$ cat src/rtl/counter_incr_sched_pkg.sv
// Shared types and defaults for the AGC counter-increment scheduler.
package counter_incr_sched_pkg;

  localparam int NCELL_DEFAULT = 20;
  localparam int ADRW_DEFAULT  = 5;
  localparam int CBASE_DEFAULT = 'o24;

  typedef enum logic {
    IDLE = 1'b0,
    EXEC = 1'b1
  } state_e;

  // NONE is the cleared value so a GOJAM or reset leaves no pending direction.
  typedef enum logic [1:0] {
    NONE = 2'd0,
    UP   = 2'd1,
    DN   = 2'd2
  } dir_e;

endpackage

$ cat src/rtl/counter_incr_sched_if.sv
// Request/grant bundle between the counter request latches, the scheduler
// and the crosspoint generator.
interface counter_incr_sched_if #(
  parameter int NCELL = 20,
  parameter int ADRW  = 5
);
  logic             T05;
  logic             T12;
  logic             GOJAM;
  logic             INHINC;
  logic [NCELL-1:0] UPRQ;
  logic [NCELL-1:0] DNRQ;
  logic             INKL;
  logic             PINC;
  logic             MINC;
  logic [ADRW:0]    CADR;
  logic [NCELL-1:0] ACK;

  modport master (
    output T05, T12, GOJAM, INHINC, UPRQ, DNRQ,
    input  INKL, PINC, MINC, CADR, ACK
  );

  modport slave (
    input  T05, T12, GOJAM, INHINC, UPRQ, DNRQ,
    output INKL, PINC, MINC, CADR, ACK
  );
endinterface

$ cat src/rtl/counter_incr_sched_prio_enc_mask.sv
// Masked priority encoder: the lowest-index request not blocked by the mask wins.
module prio_enc_mask #(
  parameter int NCELL = 20,
  parameter int IDXW  = 5
) (
  input  logic [NCELL-1:0] i_req,
  input  logic [NCELL-1:0] i_mask,
  output logic             o_valid,
  output logic [IDXW-1:0]  o_idx
);

  logic [NCELL-1:0] w_cand;

  assign w_cand  = i_req & ~i_mask;
  assign o_valid = |w_cand;

  // Scan downward so the last hit, and therefore the lowest index, wins.
  always_comb begin
    o_idx = '0;
    for (int i = NCELL - 1; i >= 0; i--) begin
      if (w_cand[i]) o_idx = IDXW'(i);
    end
  end

endmodule

$ cat src/rtl/counter_incr_sched.sv
// Grants one involuntary counter cell per MCT and drives INKL, CADR and a
// single PINC/MINC pulse for it, then acknowledges the cell at T12.
module counter_incr_sched
  import counter_incr_sched_pkg::*;
#(
  parameter int NCELL = NCELL_DEFAULT,
  parameter int ADRW  = ADRW_DEFAULT,
  parameter int CBASE = CBASE_DEFAULT
) (
  input  logic                 CLOCK,
  input  logic                 rst,
  counter_incr_sched_if.slave  bus
);

  localparam int CW = ADRW + 1;

  state_e           r_state, w_state_nxt;
  logic [ADRW-1:0]  r_widx, w_widx_nxt;
  dir_e             r_wdir, w_wdir_nxt;
  logic             r_inkl, w_inkl_nxt;
  logic             r_pinc, w_pinc_nxt;
  logic             r_minc, w_minc_nxt;
  logic [CW-1:0]    r_cadr, w_cadr_nxt;
  logic [NCELL-1:0] r_ack, w_ack_nxt;

  logic [NCELL-1:0] w_req;
  logic [NCELL-1:0] w_cur_onehot;
  logic [NCELL-1:0] w_mask;
  logic             w_valid;
  logic [ADRW-1:0]  w_idx;
  dir_e             w_dir;
  logic             w_grant;

  assign w_req        = bus.UPRQ | bus.DNRQ;
  assign w_cur_onehot = NCELL'(1) << r_widx;
  // The cell acknowledged on this T12 still shows its request; keep it out
  // of the rearbitration so it is not served twice.
  assign w_mask       = (r_state == EXEC && bus.T12) ? w_cur_onehot : '0;

  prio_enc_mask #(
    .NCELL (NCELL),
    .IDXW  (ADRW)
  ) u_prio (
    .i_req   (w_req),
    .i_mask  (w_mask),
    .o_valid (w_valid),
    .o_idx   (w_idx)
  );

  always_comb begin
    unique case ({bus.UPRQ[w_idx], bus.DNRQ[w_idx]})
      2'b10:   w_dir = UP;
      2'b01:   w_dir = DN;
      default: w_dir = NONE;
    endcase
  end

  assign w_grant = bus.T12 && !bus.INHINC && w_valid;

  always_comb begin
    w_state_nxt = r_state;
    w_widx_nxt  = r_widx;
    w_wdir_nxt  = r_wdir;
    w_pinc_nxt  = 1'b0;
    w_minc_nxt  = 1'b0;
    w_ack_nxt   = '0;
    if (bus.GOJAM) begin
      w_state_nxt = IDLE;
      w_widx_nxt  = '0;
      w_wdir_nxt  = NONE;
    end else begin
      unique case (r_state)
        IDLE: begin
          if (w_grant) begin
            w_state_nxt = EXEC;
            w_widx_nxt  = w_idx;
            w_wdir_nxt  = w_dir;
          end
        end
        EXEC: begin
          if (bus.T05) begin
            w_pinc_nxt = (r_wdir == UP);
            w_minc_nxt = (r_wdir == DN);
          end
          if (bus.T12) begin
            w_ack_nxt = w_cur_onehot;
            if (w_grant) begin
              w_widx_nxt = w_idx;
              w_wdir_nxt = w_dir;
            end else begin
              w_state_nxt = IDLE;
              w_widx_nxt  = '0;
              w_wdir_nxt  = NONE;
            end
          end
        end
        default: begin
          w_state_nxt = IDLE;
          w_widx_nxt  = '0;
          w_wdir_nxt  = NONE;
        end
      endcase
    end
    w_inkl_nxt = (w_state_nxt == EXEC);
    w_cadr_nxt = w_inkl_nxt ? (CW'(CBASE) + CW'(w_widx_nxt)) : '0;
  end

  always_ff @(posedge CLOCK or negedge rst) begin
    if (!rst) begin
      r_state <= IDLE;
      r_widx  <= '0;
      r_wdir  <= NONE;
      r_inkl  <= 1'b0;
      r_pinc  <= 1'b0;
      r_minc  <= 1'b0;
      r_cadr  <= '0;
      r_ack   <= '0;
    end else begin
      r_state <= w_state_nxt;
      r_widx  <= w_widx_nxt;
      r_wdir  <= w_wdir_nxt;
      r_inkl  <= w_inkl_nxt;
      r_pinc  <= w_pinc_nxt;
      r_minc  <= w_minc_nxt;
      r_cadr  <= w_cadr_nxt;
      r_ack   <= w_ack_nxt;
    end
  end

  assign bus.INKL = r_inkl;
  assign bus.PINC = r_pinc;
  assign bus.MINC = r_minc;
  assign bus.CADR = r_cadr;
  assign bus.ACK  = r_ack;

endmodule
$ cat src/flat_wrapper.sv
// flat-port wrapper written by rule: the top's interface ports become plain ports
module counter_incr_sched_flat import counter_incr_sched_pkg::*;
#(
  parameter int NCELL = NCELL_DEFAULT,
  parameter int ADRW  = ADRW_DEFAULT,
  parameter int CBASE = CBASE_DEFAULT
)
  (CLOCK, rst, bus_T05, bus_T12, bus_GOJAM, bus_INHINC, bus_UPRQ, bus_DNRQ, bus_INKL, bus_PINC, bus_MINC, bus_CADR, bus_ACK);
  counter_incr_sched_if #(.NCELL(NCELL), .ADRW(ADRW)) bus_i ();
  input  logic CLOCK;
  input  logic rst;
  input wire logic [$bits(bus_i.T05)-1:0] bus_T05;
  input wire logic [$bits(bus_i.T12)-1:0] bus_T12;
  input wire logic [$bits(bus_i.GOJAM)-1:0] bus_GOJAM;
  input wire logic [$bits(bus_i.INHINC)-1:0] bus_INHINC;
  input wire logic [$bits(bus_i.UPRQ)-1:0] bus_UPRQ;
  input wire logic [$bits(bus_i.DNRQ)-1:0] bus_DNRQ;
  output wire logic [$bits(bus_i.INKL)-1:0] bus_INKL;
  output wire logic [$bits(bus_i.PINC)-1:0] bus_PINC;
  output wire logic [$bits(bus_i.MINC)-1:0] bus_MINC;
  output wire logic [$bits(bus_i.CADR)-1:0] bus_CADR;
  output wire logic [$bits(bus_i.ACK)-1:0] bus_ACK;
  assign bus_i.T05 = bus_T05;
  assign bus_i.T12 = bus_T12;
  assign bus_i.GOJAM = bus_GOJAM;
  assign bus_i.INHINC = bus_INHINC;
  assign bus_i.UPRQ = bus_UPRQ;
  assign bus_i.DNRQ = bus_DNRQ;
  assign bus_INKL = bus_i.INKL;
  assign bus_PINC = bus_i.PINC;
  assign bus_MINC = bus_i.MINC;
  assign bus_CADR = bus_i.CADR;
  assign bus_ACK = bus_i.ACK;
  counter_incr_sched #(.NCELL(NCELL), .ADRW(ADRW), .CBASE(CBASE)) u_core (.CLOCK(CLOCK), .rst(rst), .bus(bus_i));
endmodule
$ cat config.mk
export PLATFORM = asap7
export DESIGN_NAME = counter_incr_sched_flat
export DESIGN_NICKNAME = d
export VERILOG_FILES = /design/src/rtl/counter_incr_sched_pkg.sv /design/src/rtl/counter_incr_sched_if.sv /design/src/rtl/counter_incr_sched_prio_enc_mask.sv /design/src/rtl/counter_incr_sched.sv /design/src/flat_wrapper.sv
export SDC_FILE = /design/constraint.sdc
export NUM_CORES = 1
export LEC_CHECK = 0
export BUFFER_PORTS_ARGS = -buffer_cell BUFx2_ASAP7_75t_R
export CORE_MARGIN = 2
export CORE_UTILIZATION = 50
export CORNER = TC
export CTS_CLUSTER_SIZE = 20
export DETAILED_ROUTE_END_ITERATION = 10
export PLACE_DENSITY = 0.76
export SLEW_MARGIN = 25
export SYNTH_ARGS = -nofsm -noshare
export SYNTH_HDL_FRONTEND = slang
export SYNTH_SLANG_ARGS = --single-unit
$ cat constraint.sdc
# times in ps, capacitances in fF
create_clock -name CLOCK -period 970 [get_ports CLOCK]
set_input_delay 0 -clock CLOCK [delete_from_list [all_inputs] [get_ports CLOCK]]
set_output_delay 0 -clock CLOCK [all_outputs]
set_load 2 [all_outputs]
==> results by group, run 1 <==
Synth
  – Cells after Synth: 320
  – Syn_area_per_cell: 0.127 µm²
  – Synth warn: 1
  – Fraction of registers with async set/reset: 1.00
  – Seq/Total Area, Yosys: 0.335
  – Synth area leader: DFFASRHQNx1
  – Unique masters post-synth: 41
  – Synth area leaders: DFFASRHQNx1, NOR2x1, OAI22x1, NAND2x1, INVx1
  – Cell Area, Synth: 40.7 µm²
  – Synth top area share: 0.335
  – Flops & latches, synth: 36
  – Prevailing post-synth register cell: DFFASRHQNx1

Critical path
  – CP cell instances: INVx1 -> OR3x1 -> OA22x2 -> OA211x2 -> OAI21x1 -> AO21x1 -> NAND2x2 -> OA211x2 -> AO21x1 -> OA222x2 -> AO32x1
  – Worst-path fanout max: 19
  – FF-to-FF End: u_core.r_wdir[0]$_DFFE_PN0P_
  – Top cell family by delay on the critical path: compound AO/OA/AOI/OAI gates
  – CP startpoint kind: flop
  – Reg-to-Reg Start: u_core.r_widx[0]$_DFF_PN0_
  – Reg2Reg Depth: 11
  – Worst EP arrival: 607 ps
  – CP max stage cell: DFFASRHQNx1
  – Reg2reg setup slack: 415 ps
  – Crit end category: flop
  – Buffers plus inverters on the worst setup path: 1
  – Stages on worst setup path: 11
  – Setup Crit Path Kind: reg -> reg
  – Max incr delay on CP: 105 ps
  – Crit path required time: 1022 ps
  – CP startpoint: u_core.r_widx[0]$_DFF_PN0_
  – CP endpoint: u_core.r_wdir[0]$_DFFE_PN0P_

Clocking
  – Clk buf depth: 2
  – # clock sinks: 36
  – Num CTS Buffers: 5
  – CTS tree: done
  – Reg clk slew, reported paths: 32 ps
  – # H-tree levels: 2
  – Root buffer cell: BUFx2
  – Worst-Skew Late Latency: 52 ps

GRT
  – Total congestion overflow: 0
  – Pin count of the biggest net entering global routing: 37
  – Total track usage: 0.0707
  – First-pass GRT wire length: 1540 µm
  – Vias in the first global route: 3042

Timing
  – Final Hold Vio Count: 1
  – Worst Slack Setup Final: 415 ps
  – Final worst-path cycle share: 0.573
  – Final Max Tran Viols: 0
  – Worst-Margin Slew: 152 ps
  – Setup TNS: 0 ps
  – Clock Skew: 5.69 ps
  – Endpoints failing setup: 0
  – Tmin final: 555 ps
  – Max_slew headroom: 0.526
  – RSZ-0062 raised after global routing: no
  – Fmax: 1.80 GHz
  – Final Hold Slack: -0.0534 ps

Power
  – Worst vdd ir: 0.489 mV
  – Leak pwr: 35.7 nW
  – Pwr/cell area: 1470 mW/mm²

Outcome
  – Outcome: finished with violations
  – Failing checks: hold timing

Final layout
  – Synth-to-layout area growth: 20.3%
  – Commonest non-fill, non-tap cell in the layout: BUFx2
  – Most frequent cells in the layout: BUFx2, INVx1, DFFASRHQNx1, TIEHIx1, NOR2x1
  – Antenna Cells: 0
  – Layout cell share with drive strength beyond 1: 0.380
  – Fin nets: 472

Floorplan
  – Core box area: 77.4 µm²
  – Rows: 32
  – I/O pin total: 75
  – Chip width: 13.0 µm
  – Die Span Y: 13.0 µm
  – Initial Util: 0.526
  – Die area: 170 µm²

Drt
  – Routed WL: 1000 µm
  – Routed len/inst: 2.04 µm
  – DR pass1 iterations: 3
  – Antenna viol nets, final: 0
  – Via density: 6.64
  – Initial drt markers: 77
  – Vias: 3254
  – # DRC: 0

Hold path
  – Worst min path class: in -> async

Placement
  – Port Buffer Count: 74
  – Setup slack at placement: 421 ps
  – Routability cong.: 0.575
  – DPL Wire Length: 845 µm

Flow run
  – Max-cap viol count: 0
power by group:
part	total, mW	internal, mW	switching [mW]
Clock	0.0251	0.0121	0.0130
Sequential	0.0252	0.0247	0.000506
Combinational	0.0218	0.00932	0.0125
Total	0.0721	0.0461	0.0260
worst min-delay path by stage:
stage	slack (ps)	cells past startpoint	endpoint	startpoint
6_report	-0.05	3	u_core.bus.CADR[3]$_DFF_PN0_	rst
5_1_grt	1	4	u_core.r_widx[3]$_DFF_PN0_	bus_INHINC
4_1_cts	0.07	4	u_core.r_widx[3]$_DFF_PN0_	bus_INHINC
3_5_place_dp	31	2	u_core.bus.CADR[3]$_DFF_PN0_	bus_GOJAM
3_3_place_gp	30	2	u_core.bus.CADR[3]$_DFF_PN0_	bus_GOJAM
2_1_floorplan	-21	0	u_core.bus.ACK[0]$_DFF_PN0_	rst
tightest hold or removal path: cells and delay by family:
family	cells	cell delay, ps
buf+inv	3	95
synthesized netlist by cell type, types with 4 or more instances:
library cell,n
DFFASRHQNx1,36
AND3x1,20
AND2x2,21
BUFx6f,6
OAI22x1,15
OR4x1,4
BUFx3,4
NAND2x1,23
OAI21x1,6
OA22x2,6
AND4x1,4
OA211x2,8
AO21x1,16
OR2x2,12
INVx1,43
OA21x2,8
AO32x1,6
BUFx2,10
OR3x1,8
AOI21x1,4
NOR2x1,25
per-layer routing:
metal,share of wire,GRT usage,vias to the layer above,wire [µm]
M1,-,-,1270,-
M2,0.33,0.138,1701,326
M3,0.49,0.150,233,494
M4,0.10,0.0226,50,105
M5,0.074,0.0329,0,74
M6,0,0,0,0
M7,0,0,-,0
cell families after synthesis:
kind of cell,Yosys count,share of synthesized area
other,1,0.00107
buffers and inverters,68,0.102
xor gates and xnor gates,2,0.00788
AOI/OAI and AO/OA,82,0.251
and+or+nand+nor,131,0.302
DFF,36,0.335
flip-flops by register name (all words and copies together) (netlist names):
name	flops
u_core.r_wdir	2
u_core.bus.ACK	20
u_core.r_state	1
u_core.bus.MINC	1
u_core.bus.PINC	1
u_core.bus.CADR	6
u_core.r_widx	5
metrics by stage:
step           instances  hold slack, ps  area (µm²)  total power [mW]   util
2_1_floorplan        355           -21.2        42.3            0.0403      -
3_3_place_gp         473            30.5        47.6            0.0470  0.614
3_5_place_dp         473            30.6        47.6            0.0471  0.614
4_1_cts              490          0.0726        49.0            0.0722  0.633
5_1_grt              490            1.03        49.0            0.0743  0.633
6_report             490         -0.0534        49.0            0.0721  0.633
area by class of cell:
class,instances,area (µm²)
clock buffers,7,0.714
fillers,456,28.4
inverters,48,2.22
multi-input cells,215,22.9
flip-flops and latches,36,13.6
well taps,64,1.87
tie cells,36,1.57
repair buffers,84,6.12
timing repair:
item                                   4_1_cts  5_1_grt
gates resized for setup                      0        0
setup buffers                                0        0
hold buffers                                10        0
endpoints found under the hold margin       50        0
No activity file was read; power rests on OpenSTA's default activity.
==> run 2: changes to the inputs <==
--- a/config.mk
+++ b/config.mk
@@ -11,7 +11,7 @@
 export CORNER = TC
 export CTS_CLUSTER_SIZE = 20
 export DETAILED_ROUTE_END_ITERATION = 10
-export PLACE_DENSITY = 0.76
+export PLACE_DENSITY = 0.79
 export SLEW_MARGIN = 25
 export SYNTH_ARGS = -nofsm -noshare
 export SYNTH_HDL_FRONTEND = slang
==> constraint.sdc (replaced) <==
# times in ps, capacitances in fF
create_clock -name CLOCK -period 490 [get_ports CLOCK]
set_input_delay 0 -clock CLOCK [delete_from_list [all_inputs] [get_ports CLOCK]]
set_output_delay 0 -clock CLOCK [all_outputs]
set_load 2 [all_outputs]
==> results by group, run 2 (synthesized netlist as in run 1, its figures left out) <==
Drt
  – Routed len/inst: 1.99 µm (-2.8%)
  – M3 WL post-DR: 500 µm (+1.2%)
  – DR pass1 iterations: 4 (+1)
  – Initial drt markers: 84 (+9.1%)
  – # DRC: 0 (unchanged)
  – Wire length on M4: 118 µm (+12%)
  – Vias: 3470 (+6.6%)
  – Routed WL: 1020 µm (+1.8%)
  – Antenna viol nets, final: 0 (unchanged)
  – WL M2: 339 µm (+4.0%)
  – Via density: 6.76 (+1.9%)

Timing
  – Final Max Tran Viols: 0 (unchanged)
  – Worst-Margin Slew: 151 ps (-0.498 ps)
  – Endpoints failing setup: 0 (unchanged)
  – Max_slew headroom: 0.528 (+0.00156)
  – Setup TNS: 0 ps (unchanged)
  – Final Hold Vio Count: 0 (-1)
  – Clock Skew: 4.64 ps (-1.05 ps)
  – Worst Slack Setup Final: 8.28 ps (-406 ps)
  – Tmin final: 482 ps (-73.7 ps)
  – Final worst-path cycle share: 0.983 (+0.411)
  – Fmax: 2.08 GHz (+15%)

Power
  – Pwr/cell area: 2850 mW/mm² (+94%)
  – Leak pwr: 39.7 nW (+11%)
  – Worst vdd ir: 1.23 mV (+150%)

GRT
  – First-pass GRT wire length: 1570 µm (+1.4%)
  – Pin count of the biggest net entering global routing: 37 (unchanged)
  – Total track usage: 0.0711 (+0.000432)
  – Vias in the first global route: 3135 (+3.1%)
  – Total congestion overflow: 0 (unchanged)

Clocking
  – Reg clk slew, reported paths: 33 ps (about the same)
  – # H-tree levels: 2 (unchanged)
  – Root buffer cell: BUFx2
  – CTS tree: done
  – Worst-Skew Late Latency: 51 ps (about the same)
  – # clock sinks: 36 (unchanged)
  – Num CTS Buffers: 5 (unchanged)
  – Clk buf depth: 2 (unchanged)

Final layout
  – Layout cell share with drive strength beyond 1: 0.416 (+0.0362)
  – Fin util: 0.659 (+0.0258)
  – Max reg flops: 20 (unchanged)
  – Synth-to-layout area growth: 25.2%
  – Fin nets: 494 (+4.7%)
  – Commonest non-fill, non-tap cell in the layout: BUFx2
  – Final Cell Area: 51.0 µm² (+4.1%)
  – Antenna Cells: 0 (unchanged)
  – Most frequent cells in the layout: BUFx2, INVx1, DFFASRHQNx1, TIEHIx1, NOR2x1
  – Fin cells: 513 (+4.7%)

Flow run
  – Max-cap viol count: 0 (unchanged)

Placement
  – DPL Wire Length: 850 µm (+0.67%)
  – Port Buffer Count: 74 (unchanged)
  – Dpl cells: 485 (+2.5%)
  – Setup slack at placement: 10.1 ps (-410 ps)
  – Placed Area: 48.6 µm² (+2.2%)
  – Routability cong.: 0.566 (-1.6%)

Floorplan
  – I/O pin total: 75 (unchanged)
  – Die Span Y: 13.0 µm (unchanged)
  – Core box area: 77.4 µm² (unchanged)
  – Rows: 32 (unchanged)
  – Initial Util: 0.526 (unchanged)
  – Chip width: 13.0 µm (unchanged)
  – Die area: 170 µm² (unchanged)

Critical path
  – Crit end category: flop
  – FF-to-FF End: u_core.bus.CADR[4]$_DFF_PN0_
  – Reg2reg setup slack: 8 ps (-406 ps)
  – Reg-to-Reg Start: u_core.r_widx[3]$_DFF_PN0_
  – Worst EP arrival: 517 ps (-90 ps)
  – CP startpoint kind: flop
  – Setup Crit Path Kind: reg -> reg
  – CP endpoint: u_core.bus.CADR[4]$_DFF_PN0_
  – CP startpoint: u_core.r_widx[3]$_DFF_PN0_
  – Reg2Reg Depth: 12 (+1)
  – Crit path required time: 525 ps (-497 ps)
  – Worst-path fanout max: 6 (-13)

Hold path
  – Worst min path class: in -> async

Outcome
  – Outcome: finished clean
==> run 2: cell types whose count changed in the layout (fill, tap and decap cells not counted) <==
cell | previous run | this run
OR5x2 | 0 | 1
INVx3 | 1 | 2
BUFx3 | 0 | 20
OR4x1 | 4 | 3
BUFx10 | 0 | 1
OR5x1 | 2 | 1
OR4x2 | 0 | 1
BUFx6f | 0 | 1
BUFx2 | 89 | 91
BUFx8 | 2 | 0
==> run 2: critical path: stages, from the launching register on <==
cell         delay [ps]
DFFASRHQNx1          76
BUFx3                29
NAND2x1              12
OR3x1                52
AOI221x1             45
AND3x1               34
AND5x1               49
OA21x2               30
OA21x2               28
AO22x1               41
AND2x4               25
XNOR2x2              23
AND2x4               18
==> run 2: metal layers <==
layer,track usage,part of all wire
M7,0,0
M6,0,0
M5,0.0278,0.058
M4,0.0259,0.12
M3,0.151,0.49
M2,0.141,0.33
==> run 2: worst min path at each step <==
stage,start,end,slack (ps)
after floorplan,rst,u_core.bus.ACK[0]$_DFF_PN0_,-21
after CTS,bus_T12,u_core.bus.CADR[3]$_DFF_PN0_,0.6
after global routing,bus_GOJAM,u_core.bus.CADR[3]$_DFF_PN0_,1
final,rst,u_core.r_widx[2]$_DFF_PN0_,3
after global placement,bus_GOJAM,u_core.bus.CADR[3]$_DFF_PN0_,30
after detailed placement,bus_GOJAM,u_core.bus.CADR[3]$_DFF_PN0_,30
==> run 2: what timing repair did <==
action,in CTS,in global routing
endpoints found under the hold margin,54,1
endpoints found under the setup margin,0,4
hold buffers,10,1
gates resized for setup,0,2
setup buffers,0,9
==> run 2: report_power, final <==
group          total, mW  internal (mW)  switching, mW  leakage (nW)
Combinational     0.0463         0.0209         0.0254          33.8
Clock             0.0498         0.0217         0.0281         0.793
Sequential        0.0494         0.0487       0.000664          5.10
Total              0.146         0.0914         0.0541          39.7
==> run 2: area by class of cell <==
class | instances | area (µm²)
Fill cell | 448 | 26.4
Sequential cell | 36 | 13.6
Clock inverter | 1 | 0.0729
Tap cell | 64 | 1.87
Multi-Input combinational cell | 215 | 22.9
Timing Repair Buffer | 106 | 8.09
Tie cell | 36 | 1.57
Clock buffer | 7 | 0.642
Inverter | 48 | 2.22
==> run 2: per-stage QoR <==
step,power (mW),hold slack [ps]
floorplan,0.0798,-21.2
global placement,0.0935,30.2
detailed placement,0.0938,30.4
CTS,0.143,0.588
global route,0.150,1.22
finish,0.146,2.62
